### config.mk
export PLATFORM = asap7
export DESIGN_NAME = sel_code_scanner
export DESIGN_NICKNAME = d
export VERILOG_FILES = /design/src/rtl/sel_code_scanner.sv
export SDC_FILE = /design/constraint.sdc
export NUM_CORES = 1
export LEC_CHECK = 0
export BUFFER_PORTS_ARGS = -buffer_cell BUFx4_ASAP7_75t_R
export CAP_MARGIN = 20
export CORE_ASPECT_RATIO = 0.8
export CORE_UTILIZATION = 47
export CORNER = TC
export DETAILED_ROUTE_END_ITERATION = 6
export PLACE_DENSITY = 0.73
export SETUP_SLACK_MARGIN = 50.0
export SLEW_MARGIN = 20
export SYNTH_ARGS = -nofsm -noshare
export SYNTH_HDL_FRONTEND = slang
export SYNTH_SLANG_ARGS = --single-unit
### constraint.sdc
# times in ps, capacitances in fF
create_clock -name clk -period 200 [get_ports clk]
set_input_delay 20 -clock clk [delete_from_list [all_inputs] [get_ports clk]]
set_output_delay 20 -clock clk [all_outputs]
set_load 1 [all_outputs]
### src/rtl/sel_code_scanner.sv
// Select-code scanner: latches a 2-bit code, compares it against 0..3 one step per cycle.
// Optional macro SCAN_EARLY_EXIT_EN ends the scan on the first matching constant.
module sel_code_scanner (
   input  logic       clk,
   input  logic       rst,
   input  logic       in_valid,
   output logic       in_ready,
   input  logic [1:0] in_code,
   input  logic       in_a,
   input  logic       in_b,
   output logic       out_valid,
   input  logic       out_ready,
   output logic [3:0] match_vec,
   output logic       mux_sel,
   output logic       out_data,
   output logic [2:0] scan_cnt,
   output logic       busy
);

   typedef enum logic [1:0] {
      S_IDLE,
      S_SCAN,
      S_DONE
   } state_t;

   state_t     r_state;
   state_t     w_next;

   logic [1:0] r_code;
   logic       r_a;
   logic       r_b;
   logic [3:0] r_match;
   logic [1:0] r_idx;
   logic [2:0] r_cnt;

   logic       w_accept;
   logic       w_xfer;
   logic       w_hit;
   logic       w_last;

   assign w_accept = in_valid && (r_state == S_IDLE);
   assign w_xfer   = out_ready && (r_state == S_DONE);
   assign w_hit    = (r_code == r_idx);

`ifdef SCAN_EARLY_EXIT_EN
   assign w_last = w_hit || (r_idx == 2'd3);
`else
   assign w_last = (r_idx == 2'd3);
`endif

   always_ff @(posedge clk) begin
      if (rst) begin
         r_state <= S_IDLE;
      end else begin
         r_state <= w_next;
      end
   end

   always_comb begin
      w_next = r_state;
      unique case (r_state)
         S_IDLE: begin
            if (w_accept) begin
               w_next = S_SCAN;
            end
         end
         S_SCAN: begin
            if (w_last) begin
               w_next = S_DONE;
            end
         end
         S_DONE: begin
            if (w_xfer) begin
               w_next = S_IDLE;
            end
         end
         default: begin
            w_next = S_IDLE;
         end
      endcase
   end

   // Result registers stay put outside SCAN so DONE holds them for the consumer.
   always_ff @(posedge clk) begin
      if (rst) begin
         r_code  <= 2'd0;
         r_a     <= 1'b0;
         r_b     <= 1'b0;
         r_match <= 4'd0;
         r_idx   <= 2'd0;
         r_cnt   <= 3'd0;
      end else begin
         unique case (r_state)
            S_IDLE: begin
               if (w_accept) begin
                  r_code  <= in_code;
                  r_a     <= in_a;
                  r_b     <= in_b;
                  r_match <= 4'd0;
                  r_idx   <= 2'd0;
                  r_cnt   <= 3'd0;
               end
            end
            S_SCAN: begin
               if (w_hit) begin
                  r_match[r_idx] <= 1'b1;
               end
               r_cnt <= r_cnt + 3'd1;
               if (r_idx != 2'd3) begin
                  r_idx <= r_idx + 2'd1;
               end
            end
            default: begin
            end
         endcase
      end
   end

   assign in_ready  = (r_state == S_IDLE);
   assign out_valid = (r_state == S_DONE);
   assign busy      = (r_state == S_SCAN) || (r_state == S_DONE);
   assign match_vec = r_match;
   assign mux_sel   = r_match[0];
   assign out_data  = r_match[0] ? r_a : r_b;
   assign scan_cnt  = r_cnt;

endmodule

; ---- After elaboration in Yosys (flattened, before gate mapping)
; Index checks and enable logic that the tools add are counted.
[word_totals]
output_inout_bits = 12
in_bits = 8
ff_bits = 15
word_cells = 48
[classes]
n_reduce_logical = 11
magnitude_cmp = 2
bitwise = 1
n_addsub = 2
eq_ne = 10
mux = 15
[ops]
columns = op, count
row1 = $mux W2, 5
row2 = $reduce_and A3 Y1, 3
row3 = $mux W4, 2
row4 = $ne A2 B2 Y1 const B, 4
row5 = $pmux W4 S2, 1
row6 = $pmux W2 S3, 1
row7 = $pmux W3 S2, 1
row8 = $eq A2 B2 Y1 const B, 2
row9 = $ne A2 B1 Y1 const B, 2
row10 = $or A4 B4 Y4, 1
row11 = $pmux W2 S2, 1
row12 = $reduce_and A2 Y1, 2
row13 = $add A3 B1 Y3 const B, 1
row14 = $logic_and A1 B1 Y1, 3
row15 = $lt A2 B3 Y1 const B, 1
row16 = $mux W3, 1
row17 = $add A2 B1 Y2 const B, 1
row18 = $demux W1 S2, 1
row19 = $eq A2 B1 Y1 const B, 1
row20 = $eq A2 B2 Y1, 1
row21 = $ge A2 B1 Y1 const B, 1
row22 = $logic_not A2 Y1, 1
row23 = $mux W1, 2
row24 = $reduce_bool A2 Y1, 1
row25 = $logic_or A1 B1 Y1, 1

; ---- Depth between registers and ports, before layout
; Gate-level depths: netlist of the first run.
[logic_depth]
depth_word = 7
ltp_mapped = 6
mapped_depth_nobuf = 4

; ---- Worst setup path after synthesis of the first run
; No wires, ideal clock.
[synth_timing]
path_type = flip-flop to flip-flop
startpoint = register r_idx[1]
endpoint = register r_match[0], in the netlist match_vec[0]
period_less_slack_ps = 207.1
t_required_ps = 179.8
setup_slack_ps = -7.1
setup_time_ps = 20.2
path_stages_with_launch = 5
arrival_time_ps = 186.8
n_path_buf = 0
path_cell_list = DFFHQNx1 > XNOR2x1 > AND5x1 > AO21x1 > AND3x2
[synth_via]
elab_chain_cells = 7
elab_cells_between_ends = 11
classes_between = 2 x order compare / 2 x eq/ne / 4 x mux / 1 x bitwise / 2 x reduce/logical
[synth_rtl]
columns = item, line
row1 = from (decl), 33  ; logic [1:0] r_idx;
row2 = from (signal assigned), 110  ; r_idx <= r_idx + 2'd1;
row3 = $lt A2 B3 Y1 (not written as such) / $ge A2 B1 Y1 (equally long branches), 106  ; r_match[r_idx] <= 1'b1;
row4 = $logic_and A1 B1 Y1 (not written as such), 106
row5 = $mux W1 (not written as such), 106
row6 = $demux W1 S2, 106
row7 = $or A4 B4 Y4 (no line), --
row8 = $mux W4, 105  ; if (w_hit) begin
row9 = $pmux W4 S2, 93  ; unique case (r_state)
row10 = to (signal assigned), 89  ; r_match <= 4'd0;
row11 = to (signal assigned), 99  ; r_match <= 4'd0;
row12 = "to (signal, indexed assignment)", 106
row13 = to (decl), 32  ; logic [3:0] r_match;
; Parallel ways exist; a longest one is shown, timed or not. The select of a mux whose other input is x is not followed.
; A chain may end at the register's enable or synchronous reset.

; ---- Worst setup path after layout of the first run
[layout_timing]
startpoint = register r_state[1]
endpoint = output out_valid
[layout_via]
elab_chain_cells = 1
[layout_rtl]
columns = item, line
row1 = from (decl), 26  ; state_t r_state;
row2 = from (signal assigned), 55  ; r_state <= w_next;
row3 = $eq A2 B2 Y1, 120  ; assign out_valid = (r_state == S_DONE);
row4 = to (decl), 11  ; output logic out_valid,
; No other way between the ends.

==> results of run 1 <==
==> power breakdown <==
group,switching (mW),internal (mW)
Sequential,0.00405,0.0939
Combinational,0.0215,0.0314
Clock,0.0296,0.0363
==> worst reg2reg max path: cells and delay by family, from the launching register on <==
family	cells	stage delay, ps
compound gates	1	20
simple gates	2	59
flops	1	65
buf+inv	3	56
==> cell type report <==
| cell class | instances | area, sq um | share of cell area |
|---|---|---|---|
| multi-input cells | 50 | 5.51 | 0.321 |
| repair buffers | 47 | 5.18 | 0.301 |
| flip-flops and latches | 15 | 4.39 | 0.256 |
| well taps | 30 | 0.875 | 0.0509 |
| inverters | 15 | 0.802 | 0.0467 |
| clock buffers | 4 | 0.423 | 0.0246 |
==> kinds of logic after synthesis <==
group / after synthesis / share of synthesized area
simple gates: 26 / 0.221
xor+xnor: 2 / 0.0308
buf+inv: 20 / 0.129
flops: 15 / 0.402
compound gates: 22 / 0.217
==> metal layers <==
metal	share of wire	vias up	routed length, microns
M1	-	371	-
M2	0.36	470	88
M3	0.48	69	116
M4	0.11	11	27
M5	0.041	0	10
M6	0	0	0
M7	0	-	0
==> flip-flops by register name, summed over array words and instances, names as in the netlist <==
signal     cells
r_state        2
r_a            1
r_b            1
r_idx          2
scan_cnt       3
match_vec      4
r_code         2
==> Yosys cell counts <==
library cell	n	area share
DFFHQNx1	15	0.40
INVx1	13	0.052
AO21x1	7	0.056
NAND2x1	7	0.056
AOI21x1	5	0.054
OA211x2	5	0.054
BUFx6f	4	0.054
OA21x2	4	0.038
OR3x1	4	0.032
AND2x2	3	0.024
AND3x1	2	0.016
AND3x2	2	0.019
NOR2x1	2	0.016
OR2x2	2	0.016
OR5x1	2	0.021
AND5x1	1	0.011
AOI211x1	1	0.016
BUFx2	1	0.0067
INVx3	1	0.0067
INVx5	1	0.0094
OR4x1	1	0.0094
XNOR2x1	1	0.016
XOR2x2	1	0.015
==> worst paths after layout <==
path,cells after the start,slack (ps),end,startpoint
max reg2reg,6,-12,match_vec[2],r_state[1]
min,3,7,scan_cnt[1],rst
min reg2reg,2,66,match_vec[1],match_vec[1]
max,5,-15,out_valid,r_state[1]
==> per-stage QoR <==
stage	setup TNS (ps)	setup WS (ps)
CTS	-32.5	-10.4
global route	-89.9	-18.0
finish	-58.1	-15.2
global placement	0	0.597
detailed placement	-6.68	-3.01
floorplan	-9.07	-5.22
==> timing repair <==
action | in CTS | in global routing
gates cloned | 1 | 0
hold buffers | 1 | 0
pin swaps | 16 | 9
hold endpoints to repair | 5 | 0
setup buffers | 17 | 2
resized for setup | 35 | 0
endpoints found under the setup margin | 27 | 27
==> metrics.md, run 1 <==
| Metric | Value |
|---|---|
| Failing checks | `negative setup slack` |
| Row count | `15` |
| M2 GRT Util | `0.154` |
| Critical Path Source Type | `register` |
| Ratio of cells with drive above 1 in the final layout | `0.595` |
| Layout Cells excl Fill | `161` |
| Final period util | `1.08` |
| Layout Utilization | `0.793` |
| Routed Antenna Nets | `0` |
| Final worst path period need | `215 ps` |
| Commonest non-fill, non-tap cell in the layout | `BUFx3` |
| Slowest stage cell, crit path | `DFFHQNx2` |
| CP bufs+invs | `4` |
| Unrepaired setup endpoints after global routing | `true` |
| Worst-path clk slew | `29 ps` |
| # IOs | `20` |
| # DRC | `0` |
| Worst Tran Pin Value | `73.7 ps` |
| Type of the worst setup path | `register to output port` |
| DIE AREA | `46.5 sq um` |
| Grt M3 use | `0.125` |
| Initial Utilization | `0.502` |
| Leak | `20.2 nW` |
| Placeable Area | `21.7 sq um` |
| Mapped cell area | `10.9 sq um` |
| Worst-Skew Late Latency | `45 ps` |
| Max-cap viol count | `0` |
| Yosys cell types | `23` |
| H-Tree Depth | `1` |
| Routed WL per cell | `1.50 microns` |
| Number of vias per cell | `5.72` |
| CTS Buf Count | `3` |
| Min-delay worst type | `input port to register` |
| N_diodes | `0` |
| M4 Use GR | `0.0346` |
| First-pass GRT wire length | `401 microns` |
| Mapped Avg Cell Area | `0.128 sq um` |
| Router iterations before antenna repair | `2` |
| Total Wirelength | `242 microns` |
| Synth Instances | `85` |
| Crit end category | `output port` |
| Final non-filler cell area | `17.2 sq um` |
| Root Buffer | `BUFx2` |
| CP arrival | `195 ps` |
| Largest net degree at the start of global routing | `10` |
| Final setup viols | `11` |
| Area of placed instances | `13.7 sq um` |
| Cell count after placement | `136` |
| Fin. max-slew vios | `0` |
| Clock buffer depth | `2` |
| Vias in the first global route | `912` |
| Crit Path Max Fanout | `2` |
| Status | `finished with violations` |
| Overall power | `217 uW` |
| Most Frequent Cell on Critical Path | `BUFx6f` |
| Chip width | `7.38 microns` |
| Pwr per Cell Area | `12600 nW/um^2` |
| Slew HR | `0.770` |
| Maximum vdd drop | `6.50 mV` |
| Die Height | `6.30 microns` |
| Gp weighted congestion | `0.466` |
| Fillers | `103` |
| Final-stage net count | `140` |
| Post-DP HPWL | `143 microns` |
| Maximum clock skew at final layout | `4.05 ps` |
| Syn. warnings | `1` |
| Final hold slack | `6.51 ps` |
| Worst endpoint required time | `180 ps` |
| Via count | `921` |
| 1st-iter DRT viols | `13` |
| Net count after synthesis | `93` |
| Post-synthesis sequential area ratio | `0.402` |
| #FFs+latches synth | `15` |
| IO buf count | `19` |
| CTS Sinks | `15` |
| Most frequent cells in the layout | `BUFx3 (18), DFFHQNx1 (14), BUFx6f (14)` |
| Total track usage | `0.0691` |
| Grt ovf | `0` |
| Area Overhead vs Synth | `57.9%` |
| CP max stage delay | `68 ps` |
| Worst setup margin | `-15.2 ps` |
| CP Cell Sequence | `BUFx6f > INVx4 > BUFx6f > AND2x4 > BUFx6f` |
| CTS tree | `done` |
| Max Fclk | `4650 MHz` |
| Final Hold Fails | `0` |
| Delay-heaviest family, CP | `flip-flops` |
| Gr busiest metal | `M2` |
Note: power is estimated with default switching activity, not from simulation.
==> inputs of run 2 (changes only) <==
--- a/config.mk
+++ b/config.mk
@@ -8,10 +8,10 @@
 export BUFFER_PORTS_ARGS = -buffer_cell BUFx4_ASAP7_75t_R
 export CAP_MARGIN = 20
 export CORE_ASPECT_RATIO = 0.8
-export CORE_UTILIZATION = 47
+export CORE_UTILIZATION = 45
 export CORNER = TC
 export DETAILED_ROUTE_END_ITERATION = 6
-export PLACE_DENSITY = 0.73
+export PLACE_DENSITY = 0.7
 export SETUP_SLACK_MARGIN = 50.0
 export SLEW_MARGIN = 20
 export SYNTH_ARGS = -nofsm -noshare
==> metrics.md, run 2 (same netlist as run 1, synthesis figures left out) <==
| Metric | Value |
|---|---|
| Status | `finished with violations` |
| Failing checks | `negative setup slack` |
| Delay-heaviest family, CP | `buffers and inverters` |
| Slowest stage cell, crit path | `DFFHQNx1` |
| Via count | `928 (+0.76%)` |
| Worst setup margin | `-12.0 ps (+3.21 ps)` |
| Vias in the first global route | `896 (-1.8%)` |
| Worst Tran Pin Value | `72.7 ps (-0.984 ps)` |
| Psw | `54.9 uW (-0.51%)` |
| Area of placed instances | `14.0 sq um (+1.7%)` |
| Critical Path Source Type | `register` |
| Number of vias per cell | `5.76 (+0.76%)` |
| Max-cap viol count | `0 (unchanged)` |
| Final non-filler cell area | `17.1 sq um (-0.59%)` |
| Post-DP HPWL | `146 microns (+1.6%)` |
| Min-delay worst type | `input port to register` |
| Reg2Reg Setup Slack | `-10 ps (+2 ps)` |
| Row count | `15 (unchanged)` |
| Final-stage net count | `140 (unchanged)` |
| Fillers | `113 (+9.7%)` |
| Final Hold Fails | `0 (unchanged)` |
| Worst endpoint required time | `180 ps (about the same)` |
| Crit path to | `out_valid` |
| Worst-Skew Late Latency | `45 ps (about the same)` |
| Fin. max-slew vios | `0 (unchanged)` |
| Initial Utilization | `0.492 (-0.00996)` |
| Post-route setup TNS | `-37.8 ps (+20.3 ps)` |
| Reg2Reg Depth | `7 (+1)` |
| Root Buffer | `BUFx2` |
| Maximum clock skew at final layout | `4.40 ps (+0.352 ps)` |
| Cell count after placement | `138 (+1.5%)` |
| Crit. Startpoint | `r_state[1]` |
| Seq pwr share | `0.447 (-0.005)` |
| Internal | `163 uW (+0.72%)` |
| CTS Sinks | `15 (unchanged)` |
| Logic pwr share | `0.251 (+0.007)` |
| CP arrival | `192 ps (-3 ps)` |
| Commonest non-fill, non-tap cell in the layout | `BUFx3` |
| Die Height | `6.40 microns (+1.5%)` |
| Clock buffer depth | `2 (unchanged)` |
| Area Overhead vs Synth | `57.0%` |
| # IOs | `20 (unchanged)` |
| Max Fclk | `4720 MHz (+1.5%)` |
| R2r endpoint | `scan_cnt[2]` |
| Router iterations before antenna repair | `2 (unchanged)` |
| Total Wirelength | `231 microns (-4.5%)` |
| Reg-to-reg startpoint | `r_state[1]` |
| Leak | `19.8 nW (-2.0%)` |
| CP Cell Sequence | `BUFx3 > INVx4 > BUFx6f > AND2x4 > BUFx6f` |
| Most frequent cells in the layout | `BUFx3 (22), DFFHQNx1 (15), BUFx6f (13)` |
| Grt ovf | `0 (unchanged)` |
| CP Depth | `5 (unchanged)` |
| Final worst path period need | `212 ps (-3.21 ps)` |
| Gp weighted congestion | `0.464 (-0.43%)` |
| N_diodes | `0 (unchanged)` |
| Net Sw Frac | `0.252 (-0.00232)` |
| CP bufs+invs | `4 (unchanged)` |
| Routed Antenna Nets | `0 (unchanged)` |
| Maximum vdd drop | `7.32 mV (+13%)` |
| Placeable Area | `22.1 sq um (+2.0%)` |
| H-Tree Depth | `1 (unchanged)` |
| IO buf count | `19 (unchanged)` |
| Clk network pwr share | `0.302 (-0.002)` |
| Ratio of cells with drive above 1 in the final layout | `0.588 (-0.00763)` |
| Pwr per Cell Area | `12700 nW/um^2 (+1.0%)` |
| Total track usage | `0.0632 (-0.00590)` |
| Worst-path clk slew | `29 ps (about the same)` |
| Crit Path Max Fanout | `3 (+1)` |
| 1st-iter DRT viols | `17 (+4)` |
| Slew HR | `0.773 (+0.00307)` |
| CP max stage delay | `63 ps (-5 ps)` |
| Max reg flops | `4 (unchanged)` |
| Routed WL per cell | `1.43 microns (-4.5%)` |
| Final period util | `1.06 (-0.0161)` |
| Crit end category | `output port` |
| Type of the worst setup path | `register to output port` |
| # DRC | `0 (unchanged)` |
| Most Frequent Cell on Critical Path | `BUFx6f` |
| Final setup viols | `8 (-3)` |
| Unrepaired setup endpoints after global routing | `true` |
| Chip width | `7.50 microns (+1.6%)` |
| DIE AREA | `48.0 sq um (+3.1%)` |
| Largest net degree at the start of global routing | `10 (unchanged)` |
| CTS Buf Count | `3 (unchanged)` |
| Layout Cells excl Fill | `161 (unchanged)` |
| CTS tree | `done` |
| First-pass GRT wire length | `391 microns (-2.5%)` |
==> run 2: worst min-delay path, delay by kind of cell <==
kind,cells,cell delay (ps)
buffers and inverters,2,39
AOI/OAI and AO/OA,1,9
==> run 2: repair_timing <==
action / in CTS / in global routing
gates resized for setup: 30 / 6
pin swaps: 16 / 7
cloned: 1 / 0
hold buffers: 1 / 0
setup buffers: 14 / 3
endpoints found under the hold margin: 5 / 0
setup endpoints to repair: 27 / 27
==> run 2: layer usage <==
metal  wire (microns)  vias to the layer above  share of wire  track usage
M7                  0                        -              0            0
M6                  0                        0              0            0
M5                 10                        0          0.043       0.0257
M4                 24                       15           0.10       0.0229
M3                103                       63           0.45        0.112
M2                 92                      478           0.40        0.151
M1                  -                      372              -            -
==> run 2: final cells by class <==
| class | instances | area (sq um) | share of cell area |
|---|---|---|---|
| Inverter | 15 | 0.816 | 0.0478 |
| Clock buffer | 4 | 0.423 | 0.0248 |
| Timing Repair Buffer | 47 | 5.07 | 0.297 |
| Sequential cell | 15 | 4.37 | 0.256 |
| Multi-Input combinational cell | 50 | 5.51 | 0.323 |
| Tap cell | 30 | 0.875 | 0.0512 |
==> run 2: power by group through the flow <==
stage	clock [mW]	sequential [mW]	combinational [mW]
floorplan	0	0.102	0.0269
global placement	0	0.101	0.0403
detailed placement	0	0.101	0.0406
CTS	0.0657	0.0971	0.0519
global route	0.0679	0.0975	0.0569
finish	0.0658	0.0972	0.0547
==> run 2: worst min-delay path by stage <==
stage / slack (ps) / depth (start not counted) / startpoint / end
final: 7 / 3 / rst / scan_cnt[2]
after global routing: 6 / 3 / rst / scan_cnt[1]
after CTS: 7 / 3 / rst / scan_cnt[2]
after detailed placement: 45 / 2 / rst / scan_cnt[2]
after global placement: 45 / 2 / rst / scan_cnt[1]
after floorplan: 32 / 2 / rst / scan_cnt[1]
==> run 2: metrics by stage <==
| step | total power [mW] | worst slack [ps] | hold slack [ps] | utilization |
|---|---|---|---|---|
| finish | 0.218 | -12.0 | 6.87 | 0.773 |
| global route | 0.222 | -17.2 | 6.42 | 0.773 |
| CTS | 0.215 | -14.7 | 6.98 | 0.752 |
| global placement | 0.142 | -2.85 | 44.9 | 0.632 |
| detailed placement | 0.142 | -5.64 | 45.3 | 0.632 |
| floorplan | 0.129 | -5.22 | 32.1 | - |
==> inputs of run 3 (changes only) <==
--- a/config.mk
+++ b/config.mk
@@ -11,7 +11,7 @@
 export CORE_UTILIZATION = 45
 export CORNER = TC
 export DETAILED_ROUTE_END_ITERATION = 6
-export PLACE_DENSITY = 0.7
+export PLACE_DENSITY = 0.68
 export SETUP_SLACK_MARGIN = 50.0
 export SLEW_MARGIN = 20
 export SYNTH_ARGS = -nofsm -noshare
==> constraint.sdc (replaced) <==
# times in ps, capacitances in fF
create_clock -name clk -period 255 [get_ports clk]
set_input_delay 25.5 -clock clk [delete_from_list [all_inputs] [get_ports clk]]
set_output_delay 25.5 -clock clk [all_outputs]
set_load 1 [all_outputs]
==> metrics.md, run 3 (same netlist as run 1, synthesis figures left out) <==
| Metric | Value |
|---|---|
| Routed Antenna Nets | `0 (unchanged)` |
| First-pass GRT wire length | `326 microns (-17%)` |
| Chip width | `7.50 microns (unchanged)` |
| CTS tree | `done` |
| Via count | `848 (-8.6%)` |
| Min-Delay Path Depth | `3 (unchanged)` |
| Slowest stage cell, crit path | `DFFHQNx1` |
| Max-cap viol count | `0 (unchanged)` |
| Maximum vdd drop | `5.55 mV (-24%)` |
| Final worst path period need | `205 ps` |
| Leak | `15.5 nW (-22%)` |
| Die Height | `6.40 microns (unchanged)` |
| Root Buffer | `BUFx2` |
| Most frequent cells in the layout | `BUFx4 (17), DFFHQNx1 (14), INVx1 (13)` |
| Area of placed instances | `13.2 sq um (-5.3%)` |
| Fillers | `114 (+0.88%)` |
| Crit Path Max Fanout | `5 (+2)` |
| DIE AREA | `48.0 sq um (unchanged)` |
| HP Start | `rst` |
| # DRC | `0 (unchanged)` |
| Pwr per Cell Area | `10700 nW/um^2 (-16%)` |
| Maximum clock skew at final layout | `3.39 ps (-1.01 ps)` |
| Hold endpoint | `scan_cnt[1]` |
| Routed WL per cell | `1.45 microns (+0.78%)` |
| Number of vias per cell | `5.73 (-0.59%)` |
| Clk network pwr share | `0.316 (+0.014)` |
| Status | `complete, no violations` |
| Slew HR | `0.809 (+0.0363)` |
| Final non-filler cell area | `15.1 sq um (-12%)` |
| Max reg flops | `4 (unchanged)` |
| CTS Buf Count | `3 (unchanged)` |
| CTS Sinks | `15 (unchanged)` |
| CP arrival | `179 ps (-13 ps)` |
| H-Tree Depth | `1 (unchanged)` |
| Placeable Area | `22.1 sq um (unchanged)` |
| Worst-Skew Late Latency | `44 ps (about the same)` |
| Worst-path clk slew | `28 ps (-2 ps)` |
| Psw | `40.0 uW (-27%)` |
| Final-stage net count | `127 (-9.3%)` |
| # IOs | `20 (unchanged)` |
| Final setup viols | `0 (-8)` |
| Row count | `15 (unchanged)` |
| CP Cell Sequence | `BUFx3 > XOR2x2 > BUFx6f` |
| Seq pwr share | `0.481 (+0.034)` |
| Delay-heaviest family, CP | `flip-flops` |
| IO buf count | `19 (unchanged)` |
| Critical Path Source Type | `register` |
| Post-route setup TNS | `0 ps (+37.8 ps)` |
| Clock buffer depth | `2 (unchanged)` |
| Max Fclk | `4880 MHz` |
| Reg-to-reg startpoint | `r_state[0]` |
| Min-delay worst type | `input port to register` |
| CP max stage delay | `58 ps (-5 ps)` |
| Net Sw Frac | `0.248 (-0.00432)` |
| 1st-iter DRT viols | `20 (+3)` |
| Worst endpoint required time | `230 ps (+50 ps)` |
| Fin. max-slew vios | `0 (unchanged)` |
| Router iterations before antenna repair | `2 (unchanged)` |
| Area Overhead vs Synth | `38.7%` |
| Commonest non-fill, non-tap cell in the layout | `BUFx4` |
| Gp weighted congestion | `0.471 (+1.5%)` |
| Grt ovf | `0 (unchanged)` |
| Logic pwr share | `0.203 (-0.048)` |
| Post-DP HPWL | `142 microns (-2.4%)` |
| Reg2Reg Depth | `5 (-2)` |
| Worst Tran Pin Value | `61.1 ps (-11.6 ps)` |
| Type of the worst setup path | `register to output port` |
| Layout Utilization | `0.683 (-0.0898)` |
| Total track usage | `0.0537 (-0.00955)` |
| Crit end category | `output port` |
| Total Wirelength | `214 microns (-7.4%)` |
| R2r endpoint | `r_code[0]` |
| CP bufs+invs | `2 (-2)` |
| Final period util | `0.803` |
| Initial Utilization | `0.492 (unchanged)` |
| Internal | `121 uW (-26%)` |
| Reg2Reg Setup Slack | `57 ps (+66 ps)` |
| Vias in the first global route | `721 (-20%)` |
| Largest net degree at the start of global routing | `12 (+2)` |
| Final Hold Fails | `0 (unchanged)` |
| Unrepaired setup endpoints after global routing | `true` |
| Ratio of cells with drive above 1 in the final layout | `0.500 (-0.0878)` |
| N_diodes | `0 (unchanged)` |
==> run 3: cell types whose count changed in the layout (fill, tap and decap cells not counted) <==
| cell | before | now |
|---|---|---|
| BUFx6f | 13 | 2 |
| BUFx3 | 22 | 12 |
| BUFx4 | 7 | 17 |
| INVx1 | 9 | 13 |
| INVx2 | 4 | 0 |
| BUFx4f | 4 | 1 |
| AND2x2 | 1 | 3 |
| AND2x4 | 2 | 0 |
| NAND2x1 | 5 | 7 |
| NAND2x2 | 2 | 0 |
| DFFHQNx1 | 15 | 14 |
| DFFHQNx2 | 0 | 1 |
| OR3x2 | 0 | 1 |
==> run 3: metrics by stage <==
step           std cells  setup WS, ps  total power [mW]  hold slack [ps]
2_1_floorplan         85          49.8             0.101             37.5
3_3_place_gp         131          38.4             0.108             51.0
3_5_place_dp         131          40.0             0.108             51.3
4_1_cts              142          44.2             0.160             14.3
5_1_grt              148          42.1             0.166             11.5
6_report             148          50.3             0.161             15.1
==> run 3: area by class of cell <==
| cell class | count | area, sq um | area share |
|---|---|---|---|
| timing repair buffer | 33 | 3.27 | 0.216 |
| multi-input combinational | 51 | 5.38 | 0.357 |
| clock buffer | 4 | 0.423 | 0.0280 |
| inverter | 15 | 0.758 | 0.0502 |
| tap | 30 | 0.875 | 0.0580 |
| sequential | 15 | 4.39 | 0.291 |
==> run 3: worst max path at each step <==
stage	endpoint	cells past startpoint	from	slack, ps
5_1_grt	busy	3	r_state[0]	42
6_report	busy	3	r_state[0]	50
2_1_floorplan	match_vec[0]	4	r_idx[1]	50
4_1_cts	busy	3	r_state[0]	44
3_5_place_dp	match_vec[0]	4	r_idx[1]	40
3_3_place_gp	match_vec[0]	4	r_idx[1]	38
==> run 3: what timing repair did <==
action / in CTS / in global routing
setup buffers: 6 / 5
endpoints found under the setup margin: 6 / 9
pin swaps: 1 / 4
gates resized for setup: 4 / 3
endpoints found under the hold margin: 3 / 0
cloned: 0 / 1
hold buffers: 1 / 0
==> run 3: layer usage <==
layer,global-route usage,routed length [microns],share of wire,up-vias
M7,0,0,0,-
M6,0,0,0,0
M5,0.0310,12,0.056,0
M4,0.0280,25,0.12,15
M3,0.0803,90,0.42,62
M2,0.130,85,0.40,424
M1,-,-,-,347
==> run 3: power by group through the flow <==
stage | Clock [mW] | Sequential [mW] | Combinational, mW
5_1_grt | 0.0542 | 0.0777 | 0.0342
4_1_cts | 0.0516 | 0.0776 | 0.0303
2_1_floorplan | 0 | 0.0800 | 0.0211
3_3_place_gp | 0 | 0.0809 | 0.0274
6_report | 0.0509 | 0.0775 | 0.0328
3_5_place_dp | 0 | 0.0809 | 0.0274
==> run 3: worst register-to-register path, stage delays in order (launching register included) <==
cell and delay (ps):
DFFHQNx1 59, BUFx3 24, INVx5 10, OR3x2 48, NAND2x1 17, OA211x2 28
